--- src/rtl/sobel_gradient_pkg.sv ---
// rtl/sobel_gradient_pkg.sv - shared types, widths and frame constants for the Sobel gradient pipeline
package sobel_gradient_pkg;

  localparam int DEF_DATA_WIDTH = 8;
  localparam int DEF_IMG_WIDTH  = 8;
  localparam int DEF_IMG_HEIGHT = 8;

  localparam int GRAD_W     = DEF_DATA_WIDTH + 3;
  localparam int ABS_W      = DEF_DATA_WIDTH + 2;
  localparam int PIX_MAX    = (2 ** DEF_DATA_WIDTH) - 1;
  localparam int OUT_PIXELS = (DEF_IMG_WIDTH - 2) * (DEF_IMG_HEIGHT - 2);

  typedef logic [DEF_DATA_WIDTH-1:0] pixel_t;

  // A one-output frame still needs a 1-bit counter register.
  function automatic int cnt_width(input int n);
    return (n > 1) ? $clog2(n) : 1;
  endfunction

endpackage

--- src/rtl/sobel_abs_diff.sv ---
// rtl/sobel_abs_diff.sv - registered absolute difference of two unsigned Sobel partial sums
module sobel_abs_diff
  import sobel_gradient_pkg::*;
#(
  parameter int AW = ABS_W
) (
  input  logic          clk,
  input  logic          rst_n,
  input  logic          load,
  input  logic [AW-1:0] a,
  input  logic [AW-1:0] b,
  output logic [AW-1:0] abs_out
);

  logic [AW-1:0] abs_next;

  // Ordering the operands first keeps the result unsigned and full width.
  always_comb begin
    abs_next = '0;
    if (a >= b) abs_next = a - b;
    else        abs_next = b - a;
  end

  always_ff @(posedge clk or negedge rst_n) begin
    if (!rst_n)    abs_out <= '0;
    else if (load) abs_out <= abs_next;
  end

endmodule

--- src/rtl/sobel_gradient.sv ---
// rtl/sobel_gradient.sv - three-stage Sobel magnitude, edge threshold and frame output counting
module sobel_gradient
  import sobel_gradient_pkg::*;
#(
  parameter int DATA_WIDTH = DEF_DATA_WIDTH,
  parameter int IMG_WIDTH  = DEF_IMG_WIDTH,
  parameter int IMG_HEIGHT = DEF_IMG_HEIGHT
) (
  input  logic                  clk,
  input  logic                  rst_n,
  input  logic [DATA_WIDTH-1:0] row0_0,
  input  logic [DATA_WIDTH-1:0] row0_1,
  input  logic [DATA_WIDTH-1:0] row0_2,
  input  logic [DATA_WIDTH-1:0] row1_0,
  input  logic [DATA_WIDTH-1:0] row1_1,
  input  logic [DATA_WIDTH-1:0] row1_2,
  input  logic [DATA_WIDTH-1:0] row2_0,
  input  logic [DATA_WIDTH-1:0] row2_1,
  input  logic [DATA_WIDTH-1:0] row2_2,
  input  logic                  valid_in,
  input  logic [DATA_WIDTH-1:0] threshold,
  output logic [DATA_WIDTH-1:0] mag_out,
  output logic                  edge_out,
  output logic                  valid_out,
  output logic                  frame_done
);

  localparam int A_W   = DATA_WIDTH + 2;
  localparam int S_W   = DATA_WIDTH + 3;
  localparam int N_OUT = (IMG_WIDTH - 2) * (IMG_HEIGHT - 2);
  localparam int CNT_W = cnt_width(N_OUT);
  localparam logic [CNT_W-1:0] LAST_CNT = CNT_W'(N_OUT - 1);

  // row1_1 has zero weight in both kernels.
  function automatic logic [A_W-1:0] psum(input logic [DATA_WIDTH-1:0] p,
                                          input logic [DATA_WIDTH-1:0] q,
                                          input logic [DATA_WIDTH-1:0] r);
    return A_W'(p) + (A_W'(q) << 1) + A_W'(r);
  endfunction

  logic [A_W-1:0] s1_xp, s1_xn, s1_yp, s1_yn;
  logic           s1_valid;

  always_ff @(posedge clk or negedge rst_n) begin
    if (!rst_n) begin
      s1_xp    <= '0;
      s1_xn    <= '0;
      s1_yp    <= '0;
      s1_yn    <= '0;
      s1_valid <= 1'b0;
    end else begin
      s1_valid <= valid_in;
      if (valid_in) begin
        s1_xp <= psum(row0_2, row1_2, row2_2);
        s1_xn <= psum(row0_0, row1_0, row2_0);
        s1_yp <= psum(row2_0, row2_1, row2_2);
        s1_yn <= psum(row0_0, row0_1, row0_2);
      end
    end
  end

  logic [A_W-1:0] s2_abs_x, s2_abs_y;
  logic           s2_valid;

  sobel_abs_diff #(.AW(A_W)) u_abs_x (
    .clk     (clk),
    .rst_n   (rst_n),
    .load    (s1_valid),
    .a       (s1_xp),
    .b       (s1_xn),
    .abs_out (s2_abs_x)
  );

  sobel_abs_diff #(.AW(A_W)) u_abs_y (
    .clk     (clk),
    .rst_n   (rst_n),
    .load    (s1_valid),
    .a       (s1_yp),
    .b       (s1_yn),
    .abs_out (s2_abs_y)
  );

  always_ff @(posedge clk or negedge rst_n) begin
    if (!rst_n) s2_valid <= 1'b0;
    else        s2_valid <= s1_valid;
  end

  logic [S_W-1:0]        sum;
  logic [DATA_WIDTH-1:0] mag_next;
  logic                  edge_next;

  always_comb begin
    sum       = {1'b0, s2_abs_x} + {1'b0, s2_abs_y};
    mag_next  = sum[DATA_WIDTH-1:0];
    if (|sum[S_W-1:DATA_WIDTH]) mag_next = '1;
    edge_next = (mag_next >= threshold);
  end

  logic [CNT_W-1:0] out_cnt;

  // frame_done is registered alongside valid_out so the two always coincide.
  always_ff @(posedge clk or negedge rst_n) begin
    if (!rst_n) begin
      mag_out    <= '0;
      edge_out   <= 1'b0;
      valid_out  <= 1'b0;
      frame_done <= 1'b0;
      out_cnt    <= '0;
    end else begin
      valid_out  <= s2_valid;
      frame_done <= 1'b0;
      if (s2_valid) begin
        mag_out  <= mag_next;
        edge_out <= edge_next;
        if (out_cnt == LAST_CNT) begin
          out_cnt    <= '0;
          frame_done <= 1'b1;
        end else begin
          out_cnt <= out_cnt + 1'b1;
        end
      end
    end
  end

endmodule
--- config.mk ---
export PLATFORM = asap7
export DESIGN_NAME = sobel_gradient
export DESIGN_NICKNAME = d
export VERILOG_FILES = /design/src/rtl/sobel_gradient_pkg.sv /design/src/rtl/sobel_abs_diff.sv /design/src/rtl/sobel_gradient.sv
export SDC_FILE = /design/constraint.sdc
export NUM_CORES = 1
export LEC_CHECK = 0
export CORE_ASPECT_RATIO = 0.75
export CORE_MARGIN = 1
export CORE_UTILIZATION = 58
export CORNER = TC
export DETAILED_ROUTE_END_ITERATION = 6
export DONT_BUFFER_PORTS = 1
export HOLD_SLACK_MARGIN = 12.0
export PLACE_DENSITY = 0.9
export SETUP_SLACK_MARGIN = 10.0
export SYNTH_ARGS = -nofsm -noshare
export SYNTH_HDL_FRONTEND = slang
export SYNTH_SLANG_ARGS = --single-unit
--- constraint.sdc ---
# times in ps, capacitances in fF
create_clock -name clk -period 450 [get_ports clk]
set_input_delay 22.5 -clock clk [delete_from_list [all_inputs] [get_ports clk]]
set_output_delay 22.5 -clock clk [all_outputs]
set_load 1 [all_outputs]
Word level (Yosys, flattened, before mapping)
Cells that the tools add are included.
{ "classes": {"bitwise": 0, "reduce_logical": 1, "n_mul": 0, "div_mod_pow": 0, "n_eq_ne": 1, "mux": 6, "shifts": 0, "addsub": 14, "magnitude_cmp": 3} }
{ "ops": {"columns": ["operator", "count"], "rows": [
  ["$add 10x8->10", 4],
  ["$add 8x9->10", 4],
  ["$sub 10x10->10", 4],
  ["$ge 10x10->1", 2],
  ["$mux 10", 2],
  ["$add 10x10->11", 1],
  ["$ge 8x8->1", 1],
  ["$mux 8", 1],
  ["$add 6x1->6 const B", 1],
  ["$eq 6x6->1 const B", 1],
  ["$mux 6", 1],
  ["$reduce_or 3->1", 1],
  ["$mux 1", 2]
]} }
{ "totals": {"regBits": 79, "n_memories": 0, "rom_bits": 0, "mem_bits_rw": 0, "inputBits": 83, "latchBits": 0} }

Longest topological paths before layout
Gate-level depths: netlist of the first run.
{ "depth": {"ltp_word": 4, "depth_mapped": 18, "ltp_nobuf": 18} }

Hierarchy
From an unflattened synthesis of the first run, not the netlist that was laid out.
{ "unflattened": {"cells_unflattened": 900, "area_unflattened_um2": 113.782} }
{ "modules_own_cells": {"columns": ["mod", "seq_area_each_um2", "area_per_inst_um2", "instances", "cells_each"], "rows": [
  ["sobel_gradient", 22.366, 63.510, 1, 474],
  ["sobel_abs_diff", 3.791, 25.136, 2, 213]
]} }

Least setup slack after synthesis of the first run
No wires, ideal clock.
{ "synth_path": {"path_type": "register to register", "from": "reg u_abs_y.abs_out[1]", "to": "reg edge_out", "stages_incl_launch_ff": 12, "setup_time_ps": 19.3, "n_path_buf": 1, "required_time_ps": 430.7, "setup_slack_ps": 0.2, "arrival_time_ps": 430.6, "path_cell_list": "DFFASRHQNx1 -> OA211x2 -> OR4x1 -> AO221x1 -> OA211x2 -> OR4x1 -> NOR2x1 -> BUFx2 -> AND2x2 -> XNOR2x2 -> OAI21x1 -> OA31x2"} }
{ "synth_between": {"elab_chain_cells": 4} }
{ "synth_lines": {"columns": ["element", "line_no", "text"], "rows": [
  ["start, declared", "sobel_abs_diff.sv:12", "output logic [AW-1:0] abs_out"],
  ["start signal, assigned", "sobel_abs_diff.sv:26", "else if (load) abs_out <= abs_next;"],
  ["$add 10x10->11 *", "sobel_gradient.sv:93", "sum = {1'b0, s2_abs_x} + {1'b0, s2_abs_y};"],
  ["$reduce_or 3->1", "sobel_gradient.sv:95", "if (|sum[S_W-1:DATA_WIDTH]) mag_next = '1;"],
  ["$mux 8 *", "sobel_gradient.sv:95", null],
  ["$ge 8x8->1 *", "sobel_gradient.sv:96", "edge_next = (mag_next >= threshold);"],
  ["end signal, assigned", "sobel_gradient.sv:114", "edge_out <= edge_next;"],
  ["end, declared", "sobel_gradient.sv:23", "output logic edge_out,"]
]} }
Mark *: on every way between the ends. The rest lies on a longest branch, timed or not.
A chain may end at the register's enable or synchronous reset.

Worst setup path in the final report of the first run
Ends and elaborated chain as after synthesis.

==> out/results.txt, run 1 <==
Layout Nets = 1,067
Critical Path End Type = flop
Yosys cell types = 44
Share of cells above drive strength 1 = 0.363
Fraction of the cycle the final worst path needs = 0.963
Io pins = 94
Final setup skew = 5.07 ps
Routability congestion estimate = 0.628
Post-synth top flop = DFFASRHQNx1
Drt via density = 7.01
Max cap viols = 0
Worst hold slack = 8.84 ps
Crit path cell chain = OA211x2 > OR4x1 > AO221x1 > OA211x2 > OR4x1 > OR3x1 > XNOR2x2 > OA21x2 > OA31x2 > OA31x2
Max stage delay on crit path = 72 ps
RSZ-0062 raised after global routing = yes
Worst-Skew Late Latency = 66 ps
Slowest CP cell = DFFASRHQNx1
Layout Area Growth over Synthesis = 12.6%
Period minus WS final = 434 ps
Worst Setup SP = u_abs_y.abs_out[1]
Antenna viol nets, final = 0
Most common cell after layout, fill and taps aside = INVx1
Register area share after synthesis = 0.292
Max clock buf depth = 2
Syn_area_per_cell = 0.132 sq um
Filler cell count = 778
Final hold viol count = 0
Synth warnings = 1
Cell taking the most area after synthesis = DFFASRHQNx1
Die area = 234 sq um
Final setup vio count = 0
Worst Setup Path Type = flop to flop
CTS buffer count = 9
RR Startpoint = u_abs_y.abs_out[1]
Number of clock sinks = 79
IO Port Bufs = 0
LEAKAGE = 73.2 nW
Mapped Cells = 778
Required time of the critical path = 499 ps
Max-Slew Margin vs Limit = 0.523
DRT Pass-1 Iters = 4
Top post-synthesis cells by area = DFFASRHQNx1 29%, FAx1 11%, NAND2x1 7.4%
H-tree levels = 3
Gr usage total = 0.104
Most frequent cells in the layout = 139 x INVx1, 87 x NAND2x1, 79 x DFFASRHQNx1, 79 x TIEHIx1, 73 x OA21x2
Worst-path clk slew = 25 ps
Fmax = 2310 MHz
Detailed Route Iter0 Violations = 205
Worst vdd ir = 7080 uV
Status = completed
Cell area power density = 14,500 nW/um^2
Finished Layout Cells = 1,017
Hold Path Class = primary input to async pin
Total congestion overflow = 0
CTS tree = done
Number of global-route vias before repair = 6,619
Row Count = 42
Largest net degree at the start of global routing = 82
DRC = 0
Worst Tran Pin Value = 153 ps
Placed Cells incl. Taps = 942
First-pass GRT wire length = 3170 um
Final Total Pwr = 1.67 mW
Crit path max-delay family = compound AO/OA/AOI/OAI gates
Die width = 17.3 um
Vias = 7,127
WL/cell = 1.87 um
Die Ht = 13.5 um
HPWL after detailed placement = 1530 um
Max-slew violations = 0
Final WL = 1910 um
CTS Root Buffer Type = BUFx4
Startpoint Class = flop
Top cell type's share of synthesized area = 0.292
Critical path buffer and inverter count = 0
Core Region = 173 sq um
Antenna Cells = 0
Seq cells post-synth = 79
Crit path arrival time = 482 ps
CP max FO = 4
Async SR Flop Fraction = 1.00
Initial Utilization = 0.591
Fin util = 0.665
Post-Syn Area = 102 sq um
[flip-flops by register name, indices dropped and copies added (netlist names)]
name / flops
s1_valid: 1
valid_out: 1
edge_out: 1
out_cnt: 6
mag_out: 8
s1_xn: 10
s2_valid: 1
u_abs_y.abs_out: 10
s1_xp: 10
s1_yn: 10
u_abs_x.abs_out: 10
frame_done: 1
s1_yp: 10
[layer usage]
| metal | GRT usage | routed length, um | vias up |
|---|---|---|---|
| M1 | - | - | 2605 |
| M2 | 0.246 | 676 | 3932 |
| M3 | 0.200 | 912 | 537 |
| M4 | 0.0425 | 284 | 49 |
| M5 | 0.0198 | 30 | 2 |
| M6 | 0.000802 | 1 | 2 |
| M7 | 0.000994 | 1 | - |
[cells in the mapped netlist (14+ instances only)]
| cell type | n |
|---|---|
| MAJx2 | 27 |
| DFFASRHQNx1 | 79 |
| XOR2x2 | 18 |
| OAI21x1 | 15 |
| XNOR2x2 | 37 |
| BUFx2 | 20 |
| NAND2x1 | 87 |
| OR2x2 | 14 |
| INVx1 | 140 |
| AOI21x1 | 16 |
| NOR2x1 | 28 |
| AO21x1 | 24 |
| OA21x2 | 73 |
| AND2x2 | 41 |
| AND3x1 | 17 |
| FAx1 | 56 |
[worst register-to-register path: stages, from the launching register on]
cell and delay [ps]:
DFFASRHQNx1 72, OA211x2 48, OR4x1 41, AO221x1 34, OA211x2 39, OR4x1 39, OR3x1 38, XNOR2x2 32
OA21x2 22, OA31x2 24, OA31x2 28
[stage by stage]
step | instance area, sq um | setup WS, ps | setup TNS [ps]
floorplan | 106 | 6.26 | 0
global placement | 109 | -5.09 | -6.36
detailed placement | 109 | -15.6 | -41.3
CTS | 114 | 10.5 | 0
global route | 115 | 5.54 | 0
finish | 115 | 16.5 | 0
[cells by family (layout without fill, tap and decap cells)]
group | count (synthesis) | after routing | synth area share
xor gates and xnor gates | 56 | 56 | 0.0878
other | 1 | 79 | 0.000427
buffers and inverters | 167 | 244 | 0.0813
AOI/OAI and AO/OA | 171 | 171 | 0.195
DFF | 79 | 79 | 0.292
adders and majority gates | 83 | 83 | 0.146
and+or+nand+nor | 221 | 221 | 0.197
[worst paths after layout]
kind / cells past startpoint / slack [ps] / end
worst max-delay path: 10 / 16 / edge_out
worst min-delay path: 4 / 9 / u_abs_x.abs_out[2]
worst max register to register: 10 / 16 / edge_out
worst min register to register: 1 / 58 / mag_out[2]
max in group asynchronous: 4 / 389 / s1_xp[3]
min in group clk: 5 / 14 / s1_yn[5]
[where the power goes]
part	internal, mW	switching, mW	total [mW]
logic	0.636	0.517	1.15
clock network	0.0675	0.0735	0.141
registers	0.296	0.0838	0.380
total	1.00	0.674	1.67
[repair_timing]
item	4_1_cts	5_1_grt
pin swaps	1	12
hold endpoints to repair	121	1
endpoints found under the setup margin	5	9
hold buffers	45	2
setup buffers	2	10
[final cells by class]
cell class	instances	area [sq um]	area share
Clock inverter	3	0.277	0.00240
Multi-Input combinational cell	531	64.1	0.556
Timing Repair Buffer	86	7.20	0.0625
Inverter	142	6.27	0.0544
Tap cell	84	2.45	0.0212
Tie cell	79	3.46	0.0300
Clock buffer	13	1.57	0.0137
Sequential cell	79	29.9	0.260
Power figures use the tool's default switching activity.
==> run 2, diff against run 1 <==
--- a/config.mk
+++ b/config.mk
@@ -7,12 +7,12 @@
 export LEC_CHECK = 0
 export CORE_ASPECT_RATIO = 0.75
 export CORE_MARGIN = 1
-export CORE_UTILIZATION = 58
+export CORE_UTILIZATION = 55
 export CORNER = TC
 export DETAILED_ROUTE_END_ITERATION = 6
 export DONT_BUFFER_PORTS = 1
 export HOLD_SLACK_MARGIN = 12.0
-export PLACE_DENSITY = 0.9
+export PLACE_DENSITY = 0.87
 export SETUP_SLACK_MARGIN = 10.0
 export SYNTH_ARGS = -nofsm -noshare
 export SYNTH_HDL_FRONTEND = slang
==> run 2 against run 1 <==
Combinational power about the same. Register-to-register slack about the same. Sequential cell count unchanged. Clock power down 9%. Global-route usage down 0.71 points. Highest routed layer unchanged.
==> out/results.txt, run 2 (same netlist as run 1, synthesis figures left out) <==
Status = completed
Final setup skew = 4.91 ps
Total congestion overflow = 0
Antenna Cells = 0
Die width = 17.8 um
Fmax = 2310 MHz
Critical Path End Type = flop
CP max FO = 7
Worst vdd ir = 6870 uV
Drt via density = 6.88
IO Port Bufs = 0
LEAKAGE = 72.5 nW
Initial Utilization = 0.561
Final hold viol count = 0
Worst-Skew Late Latency = 66 ps
Hold Path Class = primary input to async pin
Worst Tran Pin Value = 168 ps
Cell area power density = 14,300 nW/um^2
Max clock buf depth = 2
CTS buffer count = 9
Max-slew violations = 0
Die Ht = 13.8 um
Crit path arrival time = 494 ps
RR Startpoint = s1_yp[3]
Routability congestion estimate = 0.627
Worst Setup Path Type = flop to flop
CTS tree = done
Filler cell count = 860
Max cap viols = 0
Final setup vio count = 0
Largest net degree at the start of global routing = 82
Startpoint Class = flop
Placed Cells incl. Taps = 944
Area of the multi-input gates = 64.1 sq um
DRT Pass-1 Iters = 4
Final WL = 1890 um
CTS Root Buffer Type = BUFx4
Gr usage total = 0.0966
HPWL after detailed placement = 1550 um
Layout Area Growth over Synthesis = 12.2%
Max-Slew Margin vs Limit = 0.476
Total negative slack = 0 ps
Period minus WS final = 434 ps
Worst hold slack = 12.7 ps
Final Total Pwr = 1.65 mW
Number of global-route vias before repair = 6,468
Most common cell after layout, fill and taps aside = INVx1
Core Region = 182 sq um
DRC = 0
Layout Nets = 1,066
Io pins = 94
H-tree levels = 3
Row Count = 43
Register area = 29.9 sq um
First-pass GRT wire length = 3120 um
Detailed Route Iter0 Violations = 181
R2r setup slk = 16 ps
Die area = 245 sq um
Antenna viol nets, final = 0
Required time of the critical path = 510 ps
Fraction of the cycle the final worst path needs = 0.964
R2R Path End = u_abs_y.abs_out[7]
Worst-path clk slew = 26 ps
Finished Layout Cells = 1,018
RSZ-0062 raised after global routing = yes
R2R cell count = 10
WL/cell = 1.86 um
Share of cells above drive strength 1 = 0.363
Most frequent cells in the layout = 139 x INVx1, 87 x NAND2x1, 79 x DFFASRHQNx1, 79 x TIEHIx1, 73 x OA21x2
Number of clock sinks = 79
Final instance area = 115 sq um
Vias = 7,005
Area after DPL = 109 sq um
==> run 2: metal layers <==
layer / vias up / GRT usage / wire length (um)
M1: 2601 / - / -
M2: 3852 / 0.226 / 673
M3: 512 / 0.188 / 898
M4: 36 / 0.0431 / 290
M5: 2 / 0.0175 / 28
M6: 2 / 0 / 0
M7: - / 0 / 2
==> run 2: layout make-up <==
| type | instances | share of cell area |
|---|---|---|
| multi-input cells | 531 | 0.558 |
| flip-flops and latches | 79 | 0.261 |
| repair buffers | 85 | 0.0610 |
| inverters | 142 | 0.0546 |
| tie cells | 79 | 0.0301 |
| well taps | 86 | 0.0218 |
| clock buffers | 12 | 0.0110 |
| clock inverters | 4 | 0.00304 |
==> run 2: worst max-delay path by stage <==
stage              start                 end  cells after the start
3_5_place_dp   row0_2[1]            s1_xp[8]                     18
5_1_grt         s1_yp[3]  u_abs_y.abs_out[7]                     10
2_1_floorplan  row2_0[1]            s1_yp[8]                     18
4_1_cts         s1_yn[3]  u_abs_y.abs_out[7]                     10
6_report        s1_yp[3]  u_abs_y.abs_out[7]                     10
3_3_place_gp   row0_2[1]            s1_xp[8]                     18
==> run 2: worst max-delay path, cell delays in order (launching register included) <==
cell         delay (ps)
DFFASRHQNx1          70
XNOR2x1              29
OA21x2               28
AND5x2               39
AOI211x1             19
OAI21x1              44
AOI211x1             24
OR5x1                50
AO32x1               39
OR5x1                47
OA211x2              36
==> run 2: where the power goes <==
part	internal (mW)	total, mW	switching (mW)
clock	0.0540	0.128	0.0744
sequential	0.296	0.380	0.0840
combinational	0.629	1.14	0.512
==> run 2: timing repair <==
action / 4_1_cts / 5_1_grt
setup buffers: 3 / 5
setup endpoints to repair: 2 / 6
pin swaps: 2 / 6
cloned: 0 / 0
hold buffers: 47 / 3
hold endpoints to repair: 121 / 1
==> run 2: through the flow <==
stage | util | setup WS [ps]
after detailed placement | 0.595 | -19.0
after global placement | 0.595 | -4.01
after CTS | 0.626 | 11.6
after global routing | 0.630 | 1.64
after floorplan | - | 6.26
final | 0.630 | 16.3
==> run 3, diff against run 2 <==
--- a/config.mk
+++ b/config.mk
@@ -9,6 +9,7 @@
 export CORE_MARGIN = 1
 export CORE_UTILIZATION = 55
 export CORNER = TC
+export CTS_BUF_LIST = BUFx8_ASAP7_75t_R
 export DETAILED_ROUTE_END_ITERATION = 6
 export DONT_BUFFER_PORTS = 1
 export HOLD_SLACK_MARGIN = 12.0
==> run 3 against run 2 <==
Sequential cell count unchanged. Non-clock buffer count is 19 lower. Routed wire length decreased by 1.1%. Largest cell class unchanged. Fmax down 0.13%. Final cell count is 1.9% lower. First-iteration DRC count stayed put. Clock power increased by 17%.
==> out/results.txt, run 3 (same netlist as run 1, synthesis figures left out) <==
Fraction of the cycle the final worst path needs = 0.965
M4 routed WL = 301 um
Worst vdd ir = 7590 uV
Worst Setup Path Type = flop to flop
Pre-CTS setup slack = -19.0 ps
Fin util = 0.626
Required time of the critical path = 487 ps
M2 Routed Length = 659 um
Finished Layout Cells = 999
Crit path arrival time = 471 ps
Vias = 6,922
Max cap viols = 0
Drt via density = 6.93
Final hold viol count = 0
CTS tree = done
H-tree levels = 3
Number of clock sinks = 79
First-pass GRT wire length = 3080 um
Row Count = 43
IO Port Bufs = 0
Area of the multi-input gates = 64.2 sq um
Filler cell count = 883
Die area = 245 sq um
Initial Utilization = 0.561
Die width = 17.8 um
DRC = 0
Register area = 29.9 sq um
Worst hold slack = 10.9 ps
Setup WS post-layout = 15.8 ps
Share of cells above drive strength 1 = 0.348
HPWL after detailed placement = 1550 um
Worst-path clk slew = 17 ps
R2R cell count = 10
Critical path buffer and inverter count = 0
Status = completed
RSZ-0062 raised after global routing = yes
Antenna viol nets, final = 0
Slowest CP cell = DFFASRHQNx1
CTS buffer count = 9
Antenna Cells = 0
Max stage delay on crit path = 74 ps
Total congestion overflow = 0
Final setup vio count = 0
Gr usage total = 0.0955
Placed Cells incl. Taps = 944
Fmax = 2300 MHz
Largest net degree at the start of global routing = 82
Cell count along the critical path = 10
Worst-Skew Late Latency = 56 ps
Most frequent cells in the layout = 141 x INVx1, 87 x NAND2x1, 79 x DFFASRHQNx1, 79 x TIEHIx1, 73 x OA21x2
Total negative slack = 0 ps
Max-slew violations = 0
Number of global-route vias before repair = 6,366
Detailed Route Iter0 Violations = 181
Die Ht = 13.8 um
Layout Area Growth over Synthesis = 11.4%
Hold Path Class = primary input to async pin
Max-Slew Margin vs Limit = 0.506
M3 WL = 882 um
Most common cell after layout, fill and taps aside = INVx1
Crit path max-delay family = compound AO/OA/AOI/OAI gates
Startpoint Class = flop
Max clock buf depth = 2
Critical Path End Type = flop
Routability congestion estimate = 0.627
Final WL = 1870 um
Period minus WS final = 434 ps
CP max FO = 5
CTS Root Buffer Type = BUFx8
Layout Nets = 1,047
DRT Pass-1 Iters = 4
Core Region = 182 sq um
LEAKAGE = 72.1 nW
Cell area power density = 14,700 nW/um^2
Worst Tran Pin Value = 158 ps
Crit path cell chain = OA211x2 > OR4x1 > AO221x1 > OA211x2 > OR4x1 > OR3x1 > XNOR2x2 > OA21x2 > OA31x2 > OA31x2
WL/cell = 1.87 um
Final setup skew = 4.36 ps
Io pins = 94
[run 3: cell types whose count changed in the layout (fill, tap and decap cells not counted), moves of 2 or more]
cell,previous run,this run
BUFx4,9,0
BUFx3,35,41
BUFx8,3,12
BUFx2,49,22
INVx1,139,141
[run 3: power breakdown]
group,internal (mW),switching (mW),leakage (nW)
clock network,0.0736,0.0764,2.66
logic,0.629,0.515,54.8
registers,0.298,0.0834,14.6
total,1.00,0.674,72.1
[run 3: area by class of cell]
| type | count | area share |
|---|---|---|
| Clock inverter | 7 | 0.00434 |
| Timing Repair Buffer | 66 | 0.0501 |
| Inverter | 142 | 0.0549 |
| Multi-Input combinational cell | 531 | 0.562 |
| Clock buffer | 9 | 0.0138 |
| Sequential cell | 79 | 0.262 |
| Tie cell | 79 | 0.0303 |
| Tap cell | 86 | 0.0220 |
[run 3: through the flow]
stage | area [sq um] | total power [mW]
CTS | 113 | 1.66
global placement | 109 | 1.47
floorplan | 106 | 1.38
finish | 114 | 1.67
detailed placement | 109 | 1.49
global route | 114 | 1.74
[run 3: worst reg2reg max path, stage by stage, from the launching register on]
cell and delay [ps]:
DFFASRHQNx1 74, OA211x2 41, OR4x1 40, AO221x1 34
OA211x2 39, OR4x1 43, OR3x1 40, XNOR2x2 32
OA21x2 22, OA31x2 24, OA31x2 27
[run 3: repair_timing]
item | in CTS | in global routing
hold endpoints to repair | 121 | 1
pin swaps | 2 | 10
cloned | 0 | 0
hold buffers | 24 | 1
setup buffers | 2 | 12
endpoints found under the setup margin | 2 | 7
[run 3: routing by layer]
metal / GRT usage / vias to the layer above / part of all wire
M4: 0.0423 / 41 / 0.16
M2: 0.226 / 3788 / 0.35
M5: 0.0162 / 0 / 0.015
M1: - / 2562 / -
M6: 0 / 0 / 0
M3: 0.185 / 531 / 0.47
M7: 0 / - / 0
[run 3: worst paths after layout]
check / from / to / slack (ps)
setup reg to reg: u_abs_y.abs_out[2] / edge_out / 16
hold / removal: rst_n / mag_out[3] / 11
min in group clk: row2_0[0] / s1_yp[0] / 14
hold reg to reg: mag_out[5] / mag_out[5] / 57
max in group asynchronous: rst_n / s1_xp[9] / 386
setup / recovery: u_abs_y.abs_out[2] / edge_out / 16
